==> config.mk <==
export PLATFORM = ihp-sg13g2
export DESIGN_NAME = dct_frame_scheduler
export DESIGN_NICKNAME = d
export VERILOG_FILES = /design/src/rtl/dct_frame_scheduler.sv
export SDC_FILE = /design/constraint.sdc
export NUM_CORES = 1
export LEC_CHECK = 0
export BUFFER_PORTS_ARGS = -buffer_cell sg13g2_buf_2
export CORE_MARGIN = 25
export CORE_UTILIZATION = 50
export DETAILED_ROUTE_END_ITERATION = 10
export GPL_TIMING_DRIVEN = 0
export PLACE_DENSITY = 0.69
export SLEW_MARGIN = 0
export SYNTH_ARGS = -nofsm -noshare
export SYNTH_HDL_FRONTEND = slang
export SYNTH_SLANG_ARGS = --single-unit
==> constraint.sdc <==
create_clock -name clk -period 2.2 [get_ports clk]
set_clock_uncertainty 0.05 [all_clocks]
set_input_delay 0.11 -clock clk [delete_from_list [all_inputs] [get_ports clk]]
set_output_delay 0.11 -clock clk [all_outputs]
set_load 0.1 [all_outputs]
==> src/rtl/dct_frame_scheduler.sv <==
// Frame scheduler for the serial DCT engine: load a frame, replay it into the engine, drain the coefficients.
// Optional macro DCT_SCHED_CLR_EN inserts a one-cycle engine clear (CLR) between LOAD and RUN.
module dct_frame_scheduler #(
  parameter int unsigned DCT_POINT = 16,
  parameter int unsigned M         = 23,
  parameter int unsigned E         = 8,
  parameter int unsigned LATENCY   = 20,
  parameter int unsigned CNT_W     = 16
) (
  input  logic                         clk,
  input  logic                         reset,
  input  logic                         s_valid,
  output logic                         s_ready,
  input  logic [M+E:0]                 s_data,
  output logic                         eng_en,
  output logic [M+E:0]                 eng_inp,
  input  logic [M+E:0]                 eng_out,
  output logic                         eng_reset,
  output logic                         m_valid,
  input  logic                         m_ready,
  output logic [M+E:0]                 m_data,
  output logic [$clog2(DCT_POINT)-1:0] m_index,
  output logic                         m_last,
  output logic                         busy,
  output logic [CNT_W-1:0]             frame_count
);

  localparam int unsigned W     = M + E + 1;
  localparam int unsigned IDX_W = $clog2(DCT_POINT);
  localparam int unsigned T_W   = $clog2(LATENCY + DCT_POINT);

  localparam logic [IDX_W-1:0] LAST_IDX = IDX_W'(DCT_POINT - 1);
  localparam logic [T_W-1:0]   LAST_T   = T_W'(LATENCY + DCT_POINT - 1);
  localparam logic [T_W-1:0]   T_LAT    = T_W'(LATENCY);
  localparam logic [T_W-1:0]   T_PTS    = T_W'(DCT_POINT);

  typedef enum logic [1:0] {
    ST_LOAD  = 2'd0,
    ST_CLR   = 2'd1,
    ST_RUN   = 2'd2,
    ST_DRAIN = 2'd3
  } state_t;

  state_t           r_state;
  state_t           w_next_state;
  logic [IDX_W-1:0] r_wr_idx;
  logic [IDX_W-1:0] w_wr_next;
  logic [T_W-1:0]   r_t;
  logic [T_W-1:0]   w_t_next;
  logic [IDX_W-1:0] r_rd_idx;
  logic [IDX_W-1:0] w_rd_next;
  logic             w_frame_done;

  logic [W-1:0]     r_in_buf  [DCT_POINT];
  logic [W-1:0]     r_out_buf [DCT_POINT];

  logic             r_s_ready;
  logic             r_busy;
  logic             r_eng_en;
  logic [W-1:0]     r_eng_inp;
  logic             r_m_valid;
  logic [W-1:0]     r_m_data;
  logic             r_m_last;
  logic [CNT_W-1:0] r_frame_count;

  logic             w_in_hs;
  logic             w_out_hs;
  logic             w_capture;
  logic [IDX_W-1:0] w_cap_idx;
  logic [IDX_W-1:0] w_inp_idx;

  assign w_in_hs   = s_valid & r_s_ready;
  assign w_out_hs  = r_m_valid & m_ready;
  // Engine output lags the first replayed sample by LATENCY RUN cycles.
  assign w_capture = (r_state == ST_RUN) && (r_t >= T_LAT);
  assign w_cap_idx = IDX_W'(r_t - T_LAT);
  assign w_inp_idx = IDX_W'(w_t_next);

  // Next-state and index/counter updates.
  always_comb begin
    w_next_state = r_state;
    w_wr_next    = r_wr_idx;
    w_t_next     = '0;
    w_rd_next    = r_rd_idx;
    w_frame_done = 1'b0;
    case (r_state)
      ST_LOAD: begin
        if (w_in_hs) begin
          if (r_wr_idx == LAST_IDX) begin
            w_wr_next    = '0;
`ifdef DCT_SCHED_CLR_EN
            w_next_state = ST_CLR;
`else
            w_next_state = ST_RUN;
`endif
          end else begin
            w_wr_next = r_wr_idx + IDX_W'(1);
          end
        end
      end
      ST_CLR: begin
        w_next_state = ST_RUN;
      end
      ST_RUN: begin
        if (r_t == LAST_T) begin
          w_next_state = ST_DRAIN;
        end else begin
          w_t_next = r_t + T_W'(1);
        end
      end
      ST_DRAIN: begin
        if (w_out_hs) begin
          if (r_rd_idx == LAST_IDX) begin
            w_rd_next    = '0;
            w_next_state = ST_LOAD;
            w_frame_done = 1'b1;
          end else begin
            w_rd_next = r_rd_idx + IDX_W'(1);
          end
        end
      end
      default: begin
        w_next_state = ST_LOAD;
      end
    endcase
  end

  // State, counters and registered outputs, all derived from the next state.
  always_ff @(posedge clk) begin
    if (!reset) begin
      r_state       <= ST_LOAD;
      r_wr_idx      <= '0;
      r_t           <= '0;
      r_rd_idx      <= '0;
      r_s_ready     <= 1'b0;
      r_busy        <= 1'b0;
      r_eng_en      <= 1'b0;
      r_eng_inp     <= '0;
      r_m_valid     <= 1'b0;
      r_m_data      <= '0;
      r_m_last      <= 1'b0;
      r_frame_count <= '0;
    end else begin
      r_state   <= w_next_state;
      r_wr_idx  <= w_wr_next;
      r_t       <= w_t_next;
      r_rd_idx  <= w_rd_next;
      r_s_ready <= (w_next_state == ST_LOAD);
      r_busy    <= (w_next_state != ST_LOAD);
      r_eng_en  <= (w_next_state == ST_RUN);
      if ((w_next_state == ST_RUN) && (w_t_next < T_PTS)) begin
        r_eng_inp <= r_in_buf[w_inp_idx];
      end else begin
        r_eng_inp <= '0;
      end
      r_m_valid <= (w_next_state == ST_DRAIN);
      if (w_next_state == ST_DRAIN) begin
        r_m_data <= r_out_buf[w_rd_next];
        r_m_last <= (w_rd_next == LAST_IDX);
      end else begin
        r_m_data <= '0;
        r_m_last <= 1'b0;
      end
      if (w_frame_done) begin
        r_frame_count <= r_frame_count + CNT_W'(1);
      end
    end
  end

  // Sample and coefficient storage; contents need no reset.
  always_ff @(posedge clk) begin
    if (reset && w_in_hs) begin
      r_in_buf[r_wr_idx] <= s_data;
    end
    if (reset && w_capture) begin
      r_out_buf[w_cap_idx] <= eng_out;
    end
  end

`ifdef DCT_SCHED_CLR_EN
  logic r_eng_reset;

  always_ff @(posedge clk) begin
    if (!reset) begin
      r_eng_reset <= 1'b0;
    end else begin
      r_eng_reset <= (w_next_state == ST_CLR);
    end
  end

  // Engine is held in reset alongside the system reset and pulsed in CLR.
  assign eng_reset = r_eng_reset | ~reset;
`else
  assign eng_reset = ~reset;
`endif

  assign s_ready     = r_s_ready;
  assign busy        = r_busy;
  assign eng_en      = r_eng_en;
  assign eng_inp     = r_eng_inp;
  assign m_valid     = r_m_valid;
  assign m_data      = r_m_data;
  assign m_index     = r_rd_idx;
  assign m_last      = r_m_last;
  assign frame_count = r_frame_count;

endmodule

==> results.ini, run 1 <==
[sta]
worst_pin_slew_ns = 0.4948
finalHoldViolations = 0
post-route-period-util = 0.9715
setup_repair_after_global_routing_missed_its_margin = true
fanout_violations = 1
setup-violations-final = 0
slew_headroom = 0.8027
timing.fmax_mhz = 467.9
timing.hold.ws_ns = 0.1140
final_period_minus_worst_setup_slack_ns = 2.137
slew_viol_final = 0

[run_status]
outcome = finished with violations
failed_checks = max-fanout violations

[synthesis]
synthCells = 4090
mappedNetlistArea_sq_um = 96630
share_of_the_yosys_chip_area_belonging_to_registers = 0.5693
synth-main-ff-cell = sg13g2_dfrbpq_1
syn_avg_cell_area_sq_um = 23.63
yosys_warnings = 1
synth.ff_latch_count = 1123
post_synth_cell_types = 40

[setup_path]
r2r-start = r_t[0]
worstPathCellList = buf_8 -> buf_4 -> nand3b_1 -> buf_2 -> a21o_2 -> a21oi_2 -> buf_8 -> buf_8 -> buf_8 -> buf_8 -> a22oi_1 -> o21ai_1 -> o21ai_1 -> a221oi_1
critical_path_source_type = flop
criticalPathCategory = reg2reg
timing.critical_path.to_type = flop
worst_ep_arrival_time_ns = 2.26
critPathCapture = eng_inp[18]
crit_top_cell = sg13g2_buf_8
worst-r2r-cell-count = 14
cp_slowest_cell = sg13g2_a221oi_1
reg2reg_setup_slack_ns = 0.06
cp.buffers_inverters = 7
crit_path_max_incr_delay_ns = 0.39
crit_path_max_fanout = 8
timing.critical_path.depth = 14
worstReg2RegEnd = eng_inp[18]
critPathLaunch = r_t[0]
cp_data_required_time_ns = 2.32
worst_path_dominant_cell_family = compound AO/OA/AOI/OAI gates

[route]
drt-total-wl_mm = 229.1
dr_wl_cell_um = 38.72
vias_per_cell = 6.126
vias = 36243
firstDrtPassIters = 5
route.antenna.remaining_nets = 0
drt_drc_violations_left = 0
first_iter_violations = 2181

[pwr]
power.leakage_nw = 5350
p_seq_frac = 0.571
powerDensity_nw_per_um2 = 416.7
ir_drop_mv = 7.463
clock_power_share = 0.403
p_int_mw = 42.26
power.net_switching_mw = 7.415
p_sw_frac = 0.1493
combinationalPowerShare = 0.026

[global_route]
grt_max_degree = 17
grt_pass1_wl_mm = 322.7
vias_in_the_first_global_route = 37584
grt_use_total = 0.1202
grt_antenna_before_repair = 2
grt.overflow.total = 0

[finish]
fill_cells = 8909
layout_common_cells = sg13g2_mux2_1 (1333), sg13g2_tiehi (1123), sg13g2_dfrbpq_1 (1118)
layout.core_utilization = 0.6252
drive_gt1_frac = 0.1240
multi_input_gate_area_sq_um = 35850
regArea_sq_um = 55020
area_added_between_synthesis_and_finish_pct = 23.38
final_stage_net_count = 5968
mostFrequentLayoutCell = sg13g2_mux2_1

[clock_tree]
numClockSinks = 1123
worst_skew_pair.late_latency_ns = 0.42
number_of_levels_in_the_clock_h_tree = 5
cts.clk_slew.worst_paths_ns = 0.02
cts.root.buffer_cell = sg13g2_buf_16
cts_buffers = 190
cts_buffer_depth = 4
tritoncts = done

[floorplan]
io-pin-count = 158
die_width_um = 489.6
initial_core_util = 0.5067
die_area_sq_um = 239700
num_rows = 115
vertical_die_dimension_um = 489.6
core_region_area_sq_um = 190700
tap_cells = 0

[place]
place.gp.congestion = 0.4681
dpl.hpwl_mm = 177.2
port_buffer_count = 92

[min_path]
min_path_type = in2reg

[job]
max_cap_viols = 0

-- registers in the layout (all words and copies together) (netlist names) --
name / flops
m_index: 4
r_wr_idx: 4
m_data: 32
frame_count: 16
eng_inp: 32
r_t: 6
eng_en: 1
r_in_buf: 512
m_last: 1
s_ready: 1
r_out_buf: 512
r_state: 2
-- worst min-delay path by stage --
stage	startpoint	endpoint	slack (ns)	depth (start not counted)
final	reset	r_t[4]	0.11	5
after global placement	r_in_buf[8][29]	r_in_buf[8][29]	0.26	1
after floorplan	reset	frame_count[7]	0.23	2
after detailed placement	r_in_buf[15][28]	r_in_buf[15][28]	0.26	1
after global routing	reset	r_t[4]	0.07	5
after CTS	reset	r_t[2]	0.02	5
-- power by group through the flow --
stage                     clock [mW]  combinational (mW)  sequential (mW)
after floorplan                    0               0.918             28.5
after global placement             0                1.07             28.6
after detailed placement           0                1.13             28.6
after CTS                       20.1                1.22             28.4
after global routing            20.8                1.41             28.4
final                           20.0                1.27             28.4
-- synthesized netlist by cell type (3+ instances only) --
| cell type | n | share of area |
|---|---|---|
| sg13g2_and2_1 | 19 | 0.0018 |
| sg13g2_nor4_1 | 5 | 0.00056 |
| sg13g2_nand2b_1 | 80 | 0.0075 |
| sg13g2_buf_4 | 100 | 0.015 |
| sg13g2_nor2_2 | 4 | 0.00045 |
| sg13g2_nand4_1 | 35 | 0.0039 |
| sg13g2_mux4_1 | 33 | 0.013 |
| sg13g2_buf_8 | 58 | 0.014 |
| sg13g2_o21ai_1 | 170 | 0.016 |
| sg13g2_nand3b_1 | 6 | 0.00079 |
| sg13g2_buf_1 | 189 | 0.014 |
| sg13g2_nor2b_1 | 9 | 0.00084 |
| sg13g2_a21oi_2 | 3 | 0.00045 |
| sg13g2_nor2_1 | 186 | 0.014 |
| sg13g2_xnor2_1 | 14 | 0.0021 |
| sg13g2_buf_2 | 117 | 0.011 |
| sg13g2_and4_1 | 4 | 0.00060 |
| sg13g2_nor4_2 | 7 | 0.0016 |
| sg13g2_and3_1 | 5 | 0.00066 |
| sg13g2_or4_1 | 31 | 0.0047 |
| sg13g2_mux2_1 | 1333 | 0.25 |
| sg13g2_nor3_1 | 41 | 0.0038 |
| sg13g2_a221oi_1 | 58 | 0.0087 |
| sg13g2_a22oi_1 | 105 | 0.012 |
| sg13g2_a21o_1 | 9 | 0.0012 |
| sg13g2_dfrbpq_1 | 1123 | 0.57 |
| sg13g2_a21oi_1 | 25 | 0.0023 |
| sg13g2_xor2_1 | 14 | 0.0021 |
| sg13g2_nand3_1 | 82 | 0.0077 |
| sg13g2_inv_1 | 38 | 0.0021 |
| sg13g2_buf_16 | 7 | 0.0033 |
| sg13g2_nand2_1 | 166 | 0.012 |
| sg13g2_or2_1 | 3 | 0.00028 |
-- per-stage QoR --
step | power, mW | setup TNS (ns) | cell area (sq um) | setup WS, ns | instances
global placement | 29.64 | 0 | 105600 | 0.1413 | 5304
CTS | 49.64 | 0 | 118700 | 0.002709 | 5909
global route | 50.62 | -0.02451 | 119200 | -0.01135 | 5912
finish | 49.68 | 0 | 119200 | 0.06265 | 5916
detailed placement | 29.72 | -45.18 | 107900 | -0.8103 | 5620
floorplan | 29.44 | 0 | 104800 | 0.2712 | 5212
-- worst reg2reg max path, delay by kind of cell (launching register included) --
family	cells	stage delay (ns)
AO/OA/AOI/OAI	6	0.91
buffers and inverters	7	0.64
flip-flops	1	0.19
AND/OR/NAND/NOR	1	0.09
-- repair_timing --
item,CTS,global route
hold buffers,68,0
gates resized for setup,109,108
hold endpoints to repair,512,0
setup buffers,17,4
setup endpoints to repair,176,176
pin swaps,8,11
-- final cells by class --
class | count | area share
clock buffers | 204 | 0.07761
plain buffers | 470 | 0.04748
multi-input cells | 2455 | 0.3007
tie cells | 1123 | 0.06836
diodes | 4 | 0.0001826
flip-flops and latches | 1123 | 0.4615
inverters | 40 | 0.001857
repair buffers | 497 | 0.04234
-- routing by layer --
metal / up-vias / track usage / routed length, um
Metal5: - / 0.00006981 / 217
Metal3: 1162 / 0.1807 / 94190
Metal4: 23 / 0.01181 / 13200
Metal1: 17935 / - / -
Metal2: 17123 / 0.3006 / 121500
-- kinds of logic (layout without fill, tap and decap cells) --
kind of cell | count (synthesis) | after routing | share of synthesized area
AND/OR/NAND/NOR | 690 | 690 | 0.06256
other | 1 | 1127 | 0.00007511
buffers and inverters | 511 | 1211 | 0.05993
multiplexers | 1366 | 1366 | 0.2633
flip-flops | 1123 | 1123 | 0.5693
AO/OA/AOI/OAI | 371 | 371 | 0.04059
XOR/XNOR | 28 | 28 | 0.004206
No activity file was read; power rests on OpenSTA's default activity.
==> inputs of run 2 (changes only) <==
clock period = 2.3 ns   (was 2.2 ns; I/O delays follow)
==> results.ini, run 2 (synthesized netlist as in run 1, its figures left out) <==
[run_status]
outcome = finished with violations
failed_checks = max-fanout violations

[job]
max_cap_viols = 0  ; unchanged

[setup_path]
r2r-start = r_t[0]
critPathLaunch = r_t[0]
critical_path_source_type = flop
timing.critical_path.to_type = flop
crit_path_max_fanout = 8  ; unchanged
reg2reg_setup_slack_ns = 0.04  ; -0.03 ns
worstReg2RegEnd = eng_inp[18]
criticalPathCategory = reg2reg
cp_data_required_time_ns = 2.42  ; +0.10 ns
worst_ep_arrival_time_ns = 2.38  ; +0.12 ns
worst-r2r-cell-count = 14  ; unchanged

[floorplan]
num_rows = 115  ; unchanged
die_width_um = 489.6  ; unchanged
tap_cells = 0  ; unchanged
vertical_die_dimension_um = 489.6  ; unchanged
initial_core_util = 0.5067  ; unchanged
io-pin-count = 158  ; unchanged
core_region_area_sq_um = 190700  ; unchanged
die_area_sq_um = 239700  ; unchanged

[finish]
area_added_between_synthesis_and_finish_pct = 22.78
layout_common_cells = sg13g2_mux2_1 (1333), sg13g2_tiehi (1123), sg13g2_dfrbpq_1 (1122)
stdcell_count = 5893  ; -0.39%
drive_gt1_frac = 0.1188  ; -0.005160
reg_top3 = r_in_buf: 512 flops, r_out_buf: 512 flops
final_stage_net_count = 5947  ; -0.35%
finalInstanceArea_sq_um = 118700  ; -0.48%
mostFrequentLayoutCell = sg13g2_mux2_1
layout.core_utilization = 0.6221  ; -0.003026

[route]
drt_drc_violations_left = 0  ; unchanged
routedLengthmetal2_mm = 122.0  ; +0.46%
wl_metal3_mm = 94.09  ; -0.11%
dr_wl_cell_um = 38.78  ; +0.15%
first_iter_violations = 2331  ; +6.9%
drt-total-wl_mm = 228.5  ; -0.23%
route.antenna.remaining_nets = 0  ; unchanged
vias_per_cell = 6.145  ; +0.30%
vias = 36210  ; -0.091%
topRoutingLayerUsed = Metal5
firstDrtPassIters = 5  ; unchanged
wl_metal4_mm = 12.21  ; -7.5%

[pwr]
p_int_mw = 40.42  ; -4.4%
clock_power_share = 0.403  ; about the same
combinationalPowerShare = 0.026  ; about the same
power.leakage_nw = 5371  ; +0.40%
post-layout-total-power_mw = 47.52  ; -4.3%
power.net_switching_mw = 7.095  ; -4.3%
powerDensity_nw_per_um2 = 400.5  ; -3.9%
p_seq_frac = 0.571  ; about the same
p_sw_frac = 0.1493  ; about the same
ir_drop_mv = 6.981  ; -6.5%

[clock_tree]
worst_skew_pair.late_latency_ns = 0.42  ; about the same
cts.clk_slew.worst_paths_ns = 0.02  ; about the same
cts_buffer_depth = 4  ; unchanged
cts_buffers = 190  ; unchanged
numClockSinks = 1123  ; unchanged
cts.repair_timing.setup_buffer_count = 0  ; -17
number_of_levels_in_the_clock_h_tree = 5  ; unchanged
cts.root.buffer_cell = sg13g2_buf_16
tritoncts = done

[sta]
setup_repair_after_global_routing_missed_its_margin = true
fanout_violations = 1  ; unchanged
setup-violations-final = 0  ; unchanged
timing.fmax_mhz = 442.0  ; -5.5%
post-route-worst-setup-slack_ns = 0.03744  ; -0.02521 ns
slew_viol_final = 0  ; unchanged
fin_tns_setup_ns = 0  ; unchanged
finalHoldViolations = 0  ; unchanged
final_period_minus_worst_setup_slack_ns = 2.263  ; +0.1252 ns
timing.hold.ws_ns = 0.2628  ; +0.1489 ns
worst_pin_slew_ns = 0.4559  ; -0.03891 ns
slew_headroom = 0.8182  ; +0.01552
post-route-period-util = 0.9837  ; +0.01220

[min_path]
worst_hold_path.endpoint = r_in_buf[15][30]
holdCritStartpoint = r_in_buf[15][30]
min_path_type = reg2reg
timing.hold.worst_path_depth = 1  ; -4

[place]
standard_cell_area_after_detailed_placement_sq_um = 107900  ; unchanged
port_buffer_count = 92  ; unchanged
post-place-cells = 5620  ; unchanged
dpl.hpwl_mm = 177.2  ; unchanged
dp_slack_ns = -0.7103  ; +0.1000 ns
place.gp.congestion = 0.4681  ; unchanged

[global_route]
grt_max_degree = 17  ; unchanged
grt_antenna_before_repair = 2  ; unchanged
vias_in_the_first_global_route = 37503  ; -0.22%
grt_pass1_wl_mm = 322.0  ; -0.22%
grt_use_total = 0.1199  ; -0.0002184
grt.overflow.total = 0  ; unchanged

-- run 2: cell types whose count changed in the layout (fill, tap and decap cells not counted), sizes merged --
| cell | previous run | this run |
|---|---|---|
| antennanp | 4 | 2 |
| buf | 1103 | 1083 |
| dlygate4sd3 | 68 | 67 |
-- run 2: power by group through the flow --
stage               Clock [mW]  Combinational (mW)  Sequential [mW]
finish                    19.2                1.21             27.1
global route              19.9                1.34             27.2
CTS                       19.2                1.17             27.1
detailed placement           0                1.08             27.3
global placement             0                1.02             27.3
floorplan                    0               0.878             27.3
-- run 2: per-layer routing --
layer | up-vias | track usage
Metal1 | 17884 | -
Metal2 | 17190 | 0.2997
Metal5 | - | 0.00006981
Metal3 | 1114 | 0.1806
Metal4 | 22 | 0.01181
-- run 2: cell type report --
type / count / area, sq um
fill: 8947 / 72060
sequential: 1123 / 55020
multi-input combinational: 2455 / 35850
clock buffer: 204 / 9253
tie: 1123 / 8150
buffer: 471 / 5594
timing repair buffer: 475 / 4556
inverter: 40 / 221.4
antenna: 2 / 10.89
-- run 2: worst max-delay path, cell delays in order, from the launching register on --
cell and delay [ns]:
sg13g2_dfrbpq_1 0.20, sg13g2_buf_8 0.09, sg13g2_buf_4 0.11, sg13g2_nand3b_1 0.09, sg13g2_buf_2 0.11, sg13g2_a21o_2 0.16, sg13g2_a21oi_2 0.08, sg13g2_buf_8 0.09
sg13g2_buf_4 0.13, sg13g2_buf_8 0.09, sg13g2_buf_4 0.13, sg13g2_a22oi_1 0.07, sg13g2_o21ai_1 0.14, sg13g2_o21ai_1 0.07, sg13g2_a221oi_1 0.38
-- run 2: what timing repair did --
action / 4_1_cts / 5_1_grt
hold buffers: 67 / 0
gates cloned: 0 / 0
resized for setup: 72 / 60
setup endpoints to repair: 158 / 178
pin swaps: 4 / 9
hold endpoints to repair: 510 / 0
-- run 2: how the worst max path moves through the flow --
| stage | to |
|---|---|
| finish | eng_inp[18] |
| global route | eng_inp[18] |
| CTS | eng_inp[4] |
| detailed placement | m_data[3] |
| global placement | m_data[4] |
| floorplan | m_data[13] |
==> inputs of run 3 (changes only) <==
PLACE_DENSITY = not set   (was 0.69)
PLACE_DENSITY_LB_ADDON = 0.25   (was not set)
==> results.ini, run 3 (synthesized netlist as in run 1, its figures left out) <==
[min_path]
min_path_type = reg2reg

[setup_path]
timing.critical_path.to_type = flop
crit_path_max_fanout = 8  ; unchanged
criticalPathCategory = reg2reg
worst_ep_arrival_time_ns = 2.44  ; +0.06 ns
critical_path_source_type = flop
cp_data_required_time_ns = 2.51  ; +0.09 ns

[floorplan]
vertical_die_dimension_um = 489.6  ; unchanged
die_area_sq_um = 239700  ; unchanged
num_rows = 115  ; unchanged
initial_core_util = 0.5067  ; unchanged
core_region_area_sq_um = 190700  ; unchanged
io-pin-count = 158  ; unchanged
tap_cells = 0  ; unchanged
die_width_um = 489.6  ; unchanged

[run_status]
failed_checks = max-fanout violations
outcome = finished with violations

[finish]
final_stage_net_count = 5949  ; +0.034%
layout.core_utilization = 0.6226  ; about the same
layout_common_cells = sg13g2_mux2_1 (1333), sg13g2_tiehi (1123), sg13g2_dfrbpq_1 (1121)
mostFrequentLayoutCell = sg13g2_mux2_1
stdcell_count = 5894  ; +0.017%
area_added_between_synthesis_and_finish_pct = 22.87  ; about the same
reg_top3 = r_in_buf: 512 flops, r_out_buf: 512 flops
drive_gt1_frac = 0.1167  ; -0.002077

[clock_tree]
number_of_levels_in_the_clock_h_tree = 5  ; unchanged
worst_skew_pair.late_latency_ns = 0.42  ; about the same
cts.clk_slew.worst_paths_ns = 0.02  ; about the same
cts.root.buffer_cell = sg13g2_buf_16
numClockSinks = 1123  ; unchanged
tritoncts = done
cts_buffer_depth = 4  ; unchanged
cts_buffers = 190  ; unchanged

[sta]
post-route-period-util = 0.9686  ; -0.01511
final_period_minus_worst_setup_slack_ns = 2.228  ; -0.03476 ns
slew_headroom = 0.8074  ; -0.01078
fanout_violations = 1  ; unchanged
post-route-worst-setup-slack_ns = 0.07220  ; +0.03476 ns
timing.fmax_mhz = 448.9  ; +1.6%
setup-violations-final = 0  ; unchanged
setup_repair_after_global_routing_missed_its_margin = false
finalHoldViolations = 0  ; unchanged
slew_viol_final = 0  ; unchanged
fin_tns_setup_ns = 0  ; unchanged
worst_pin_slew_ns = 0.4829  ; +0.02702 ns

[global_route]
grt.overflow.total = 0  ; unchanged
vias_in_the_first_global_route = 37653  ; +0.40%
grt_pass1_wl_mm = 322.5  ; +0.14%
grt_max_degree = 17  ; unchanged
grt_use_total = 0.1193  ; -0.0006436
grt_antenna_before_repair = 2  ; unchanged

[pwr]
power.leakage_nw = 5391  ; +0.38%
ir_drop_mv = 7.807  ; +12%
power.net_switching_mw = 7.082  ; -0.18%
combinationalPowerShare = 0.026  ; about the same
p_int_mw = 40.42  ; about the same
p_sw_frac = 0.1491  ; -0.0002288
powerDensity_nw_per_um2 = 400.1  ; about the same
p_seq_frac = 0.571  ; about the same
clock_power_share = 0.403  ; about the same

[route]
wl_metal4_mm = 13.58  ; +11%
routedLengthmetal2_mm = 118.0  ; -3.3%
wl_metal3_mm = 95.43  ; +1.4%
route.antenna.remaining_nets = 0  ; unchanged
firstDrtPassIters = 5  ; unchanged
vias_per_cell = 6.182  ; +0.60%
drt_drc_violations_left = 0  ; unchanged
dr_wl_cell_um = 38.53  ; -0.63%
vias = 36434  ; +0.62%
drt-total-wl_mm = 227.1  ; -0.62%
first_iter_violations = 2272  ; -2.5%

[place]
dpl.hpwl_mm = 176.2  ; -0.55%
post-place-cells = 5620  ; unchanged
place.gp.congestion = 0.4810  ; +2.8%
dp_slack_ns = -0.6692  ; +0.04112 ns
port_buffer_count = 92  ; unchanged

[job]
max_cap_viols = 0  ; unchanged

[run 3: final cells by class]
class | instances | area (sq um)
fill | 8828 | 71980
sequential | 1123 | 55020
multi-input combinational | 2455 | 35850
clock buffer | 204 | 9253
tie | 1123 | 8150
buffer | 471 | 5621
timing repair buffer | 477 | 4614
inverter | 40 | 221.4
antenna | 1 | 5.443
[run 3: worst max-delay path, stage by stage (launching register included)]
cell and delay [ns]:
sg13g2_dfrbpq_1 0.18, sg13g2_buf_8 0.08, sg13g2_buf_8 0.07, sg13g2_buf_2 0.13, sg13g2_nor2b_1 0.11, sg13g2_buf_8 0.08
sg13g2_buf_2 0.14, sg13g2_buf_2 0.14, sg13g2_buf_2 0.18, sg13g2_buf_1 0.14, sg13g2_buf_1 0.21, sg13g2_a221oi_1 0.23
sg13g2_nand4_1 0.22, sg13g2_o21ai_1 0.11
[run 3: metal layers]
layer,GRT usage,up-vias,share of wire
Metal1,-,17898,-
Metal4,0.01324,6,0.060
Metal5,0,-,0.00049
Metal3,0.1827,1192,0.42
Metal2,0.2929,17338,0.52
[run 3: path summary, 6_finish.rpt]
path                         start          endpoint  slack [ns]  depth (start not counted)
setup / recovery            r_t[1]        eng_inp[9]        0.07                         13
hold / removal    r_in_buf[15][16]  r_in_buf[15][16]        0.26                          1
setup reg to reg            r_t[1]        eng_inp[9]        0.07                         13
hold reg to reg   r_in_buf[15][16]  r_in_buf[15][16]        0.26                          1
[run 3: power groups by stage]
stage | Clock (mW) | Sequential, mW | Combinational [mW]
final | 19.1 | 27.1 | 1.23
after global routing | 19.9 | 27.2 | 1.36
after CTS | 19.2 | 27.1 | 1.18
after detailed placement | 0 | 27.3 | 1.09
after global placement | 0 | 27.3 | 1.03
after floorplan | 0 | 27.3 | 0.878
[run 3: through the flow]
stage          hold WS [ns]  area (sq um)  power [mW]
3_3_place_gp         0.2562        105600       28.36
5_1_grt              0.2129        118700       48.42
3_5_place_dp         0.2573        107900       28.44
4_1_cts              0.1928        118500       47.48
6_report             0.2626        118700       47.51
2_1_floorplan        0.2391        104800       28.16
[run 3: repair_timing]
item	in CTS	in global routing
gates resized for setup	74	58
pin swaps	6	7
hold buffers	67	0
setup buffers	0	2
hold endpoints to repair	489	0
endpoints found under the setup margin	63	80
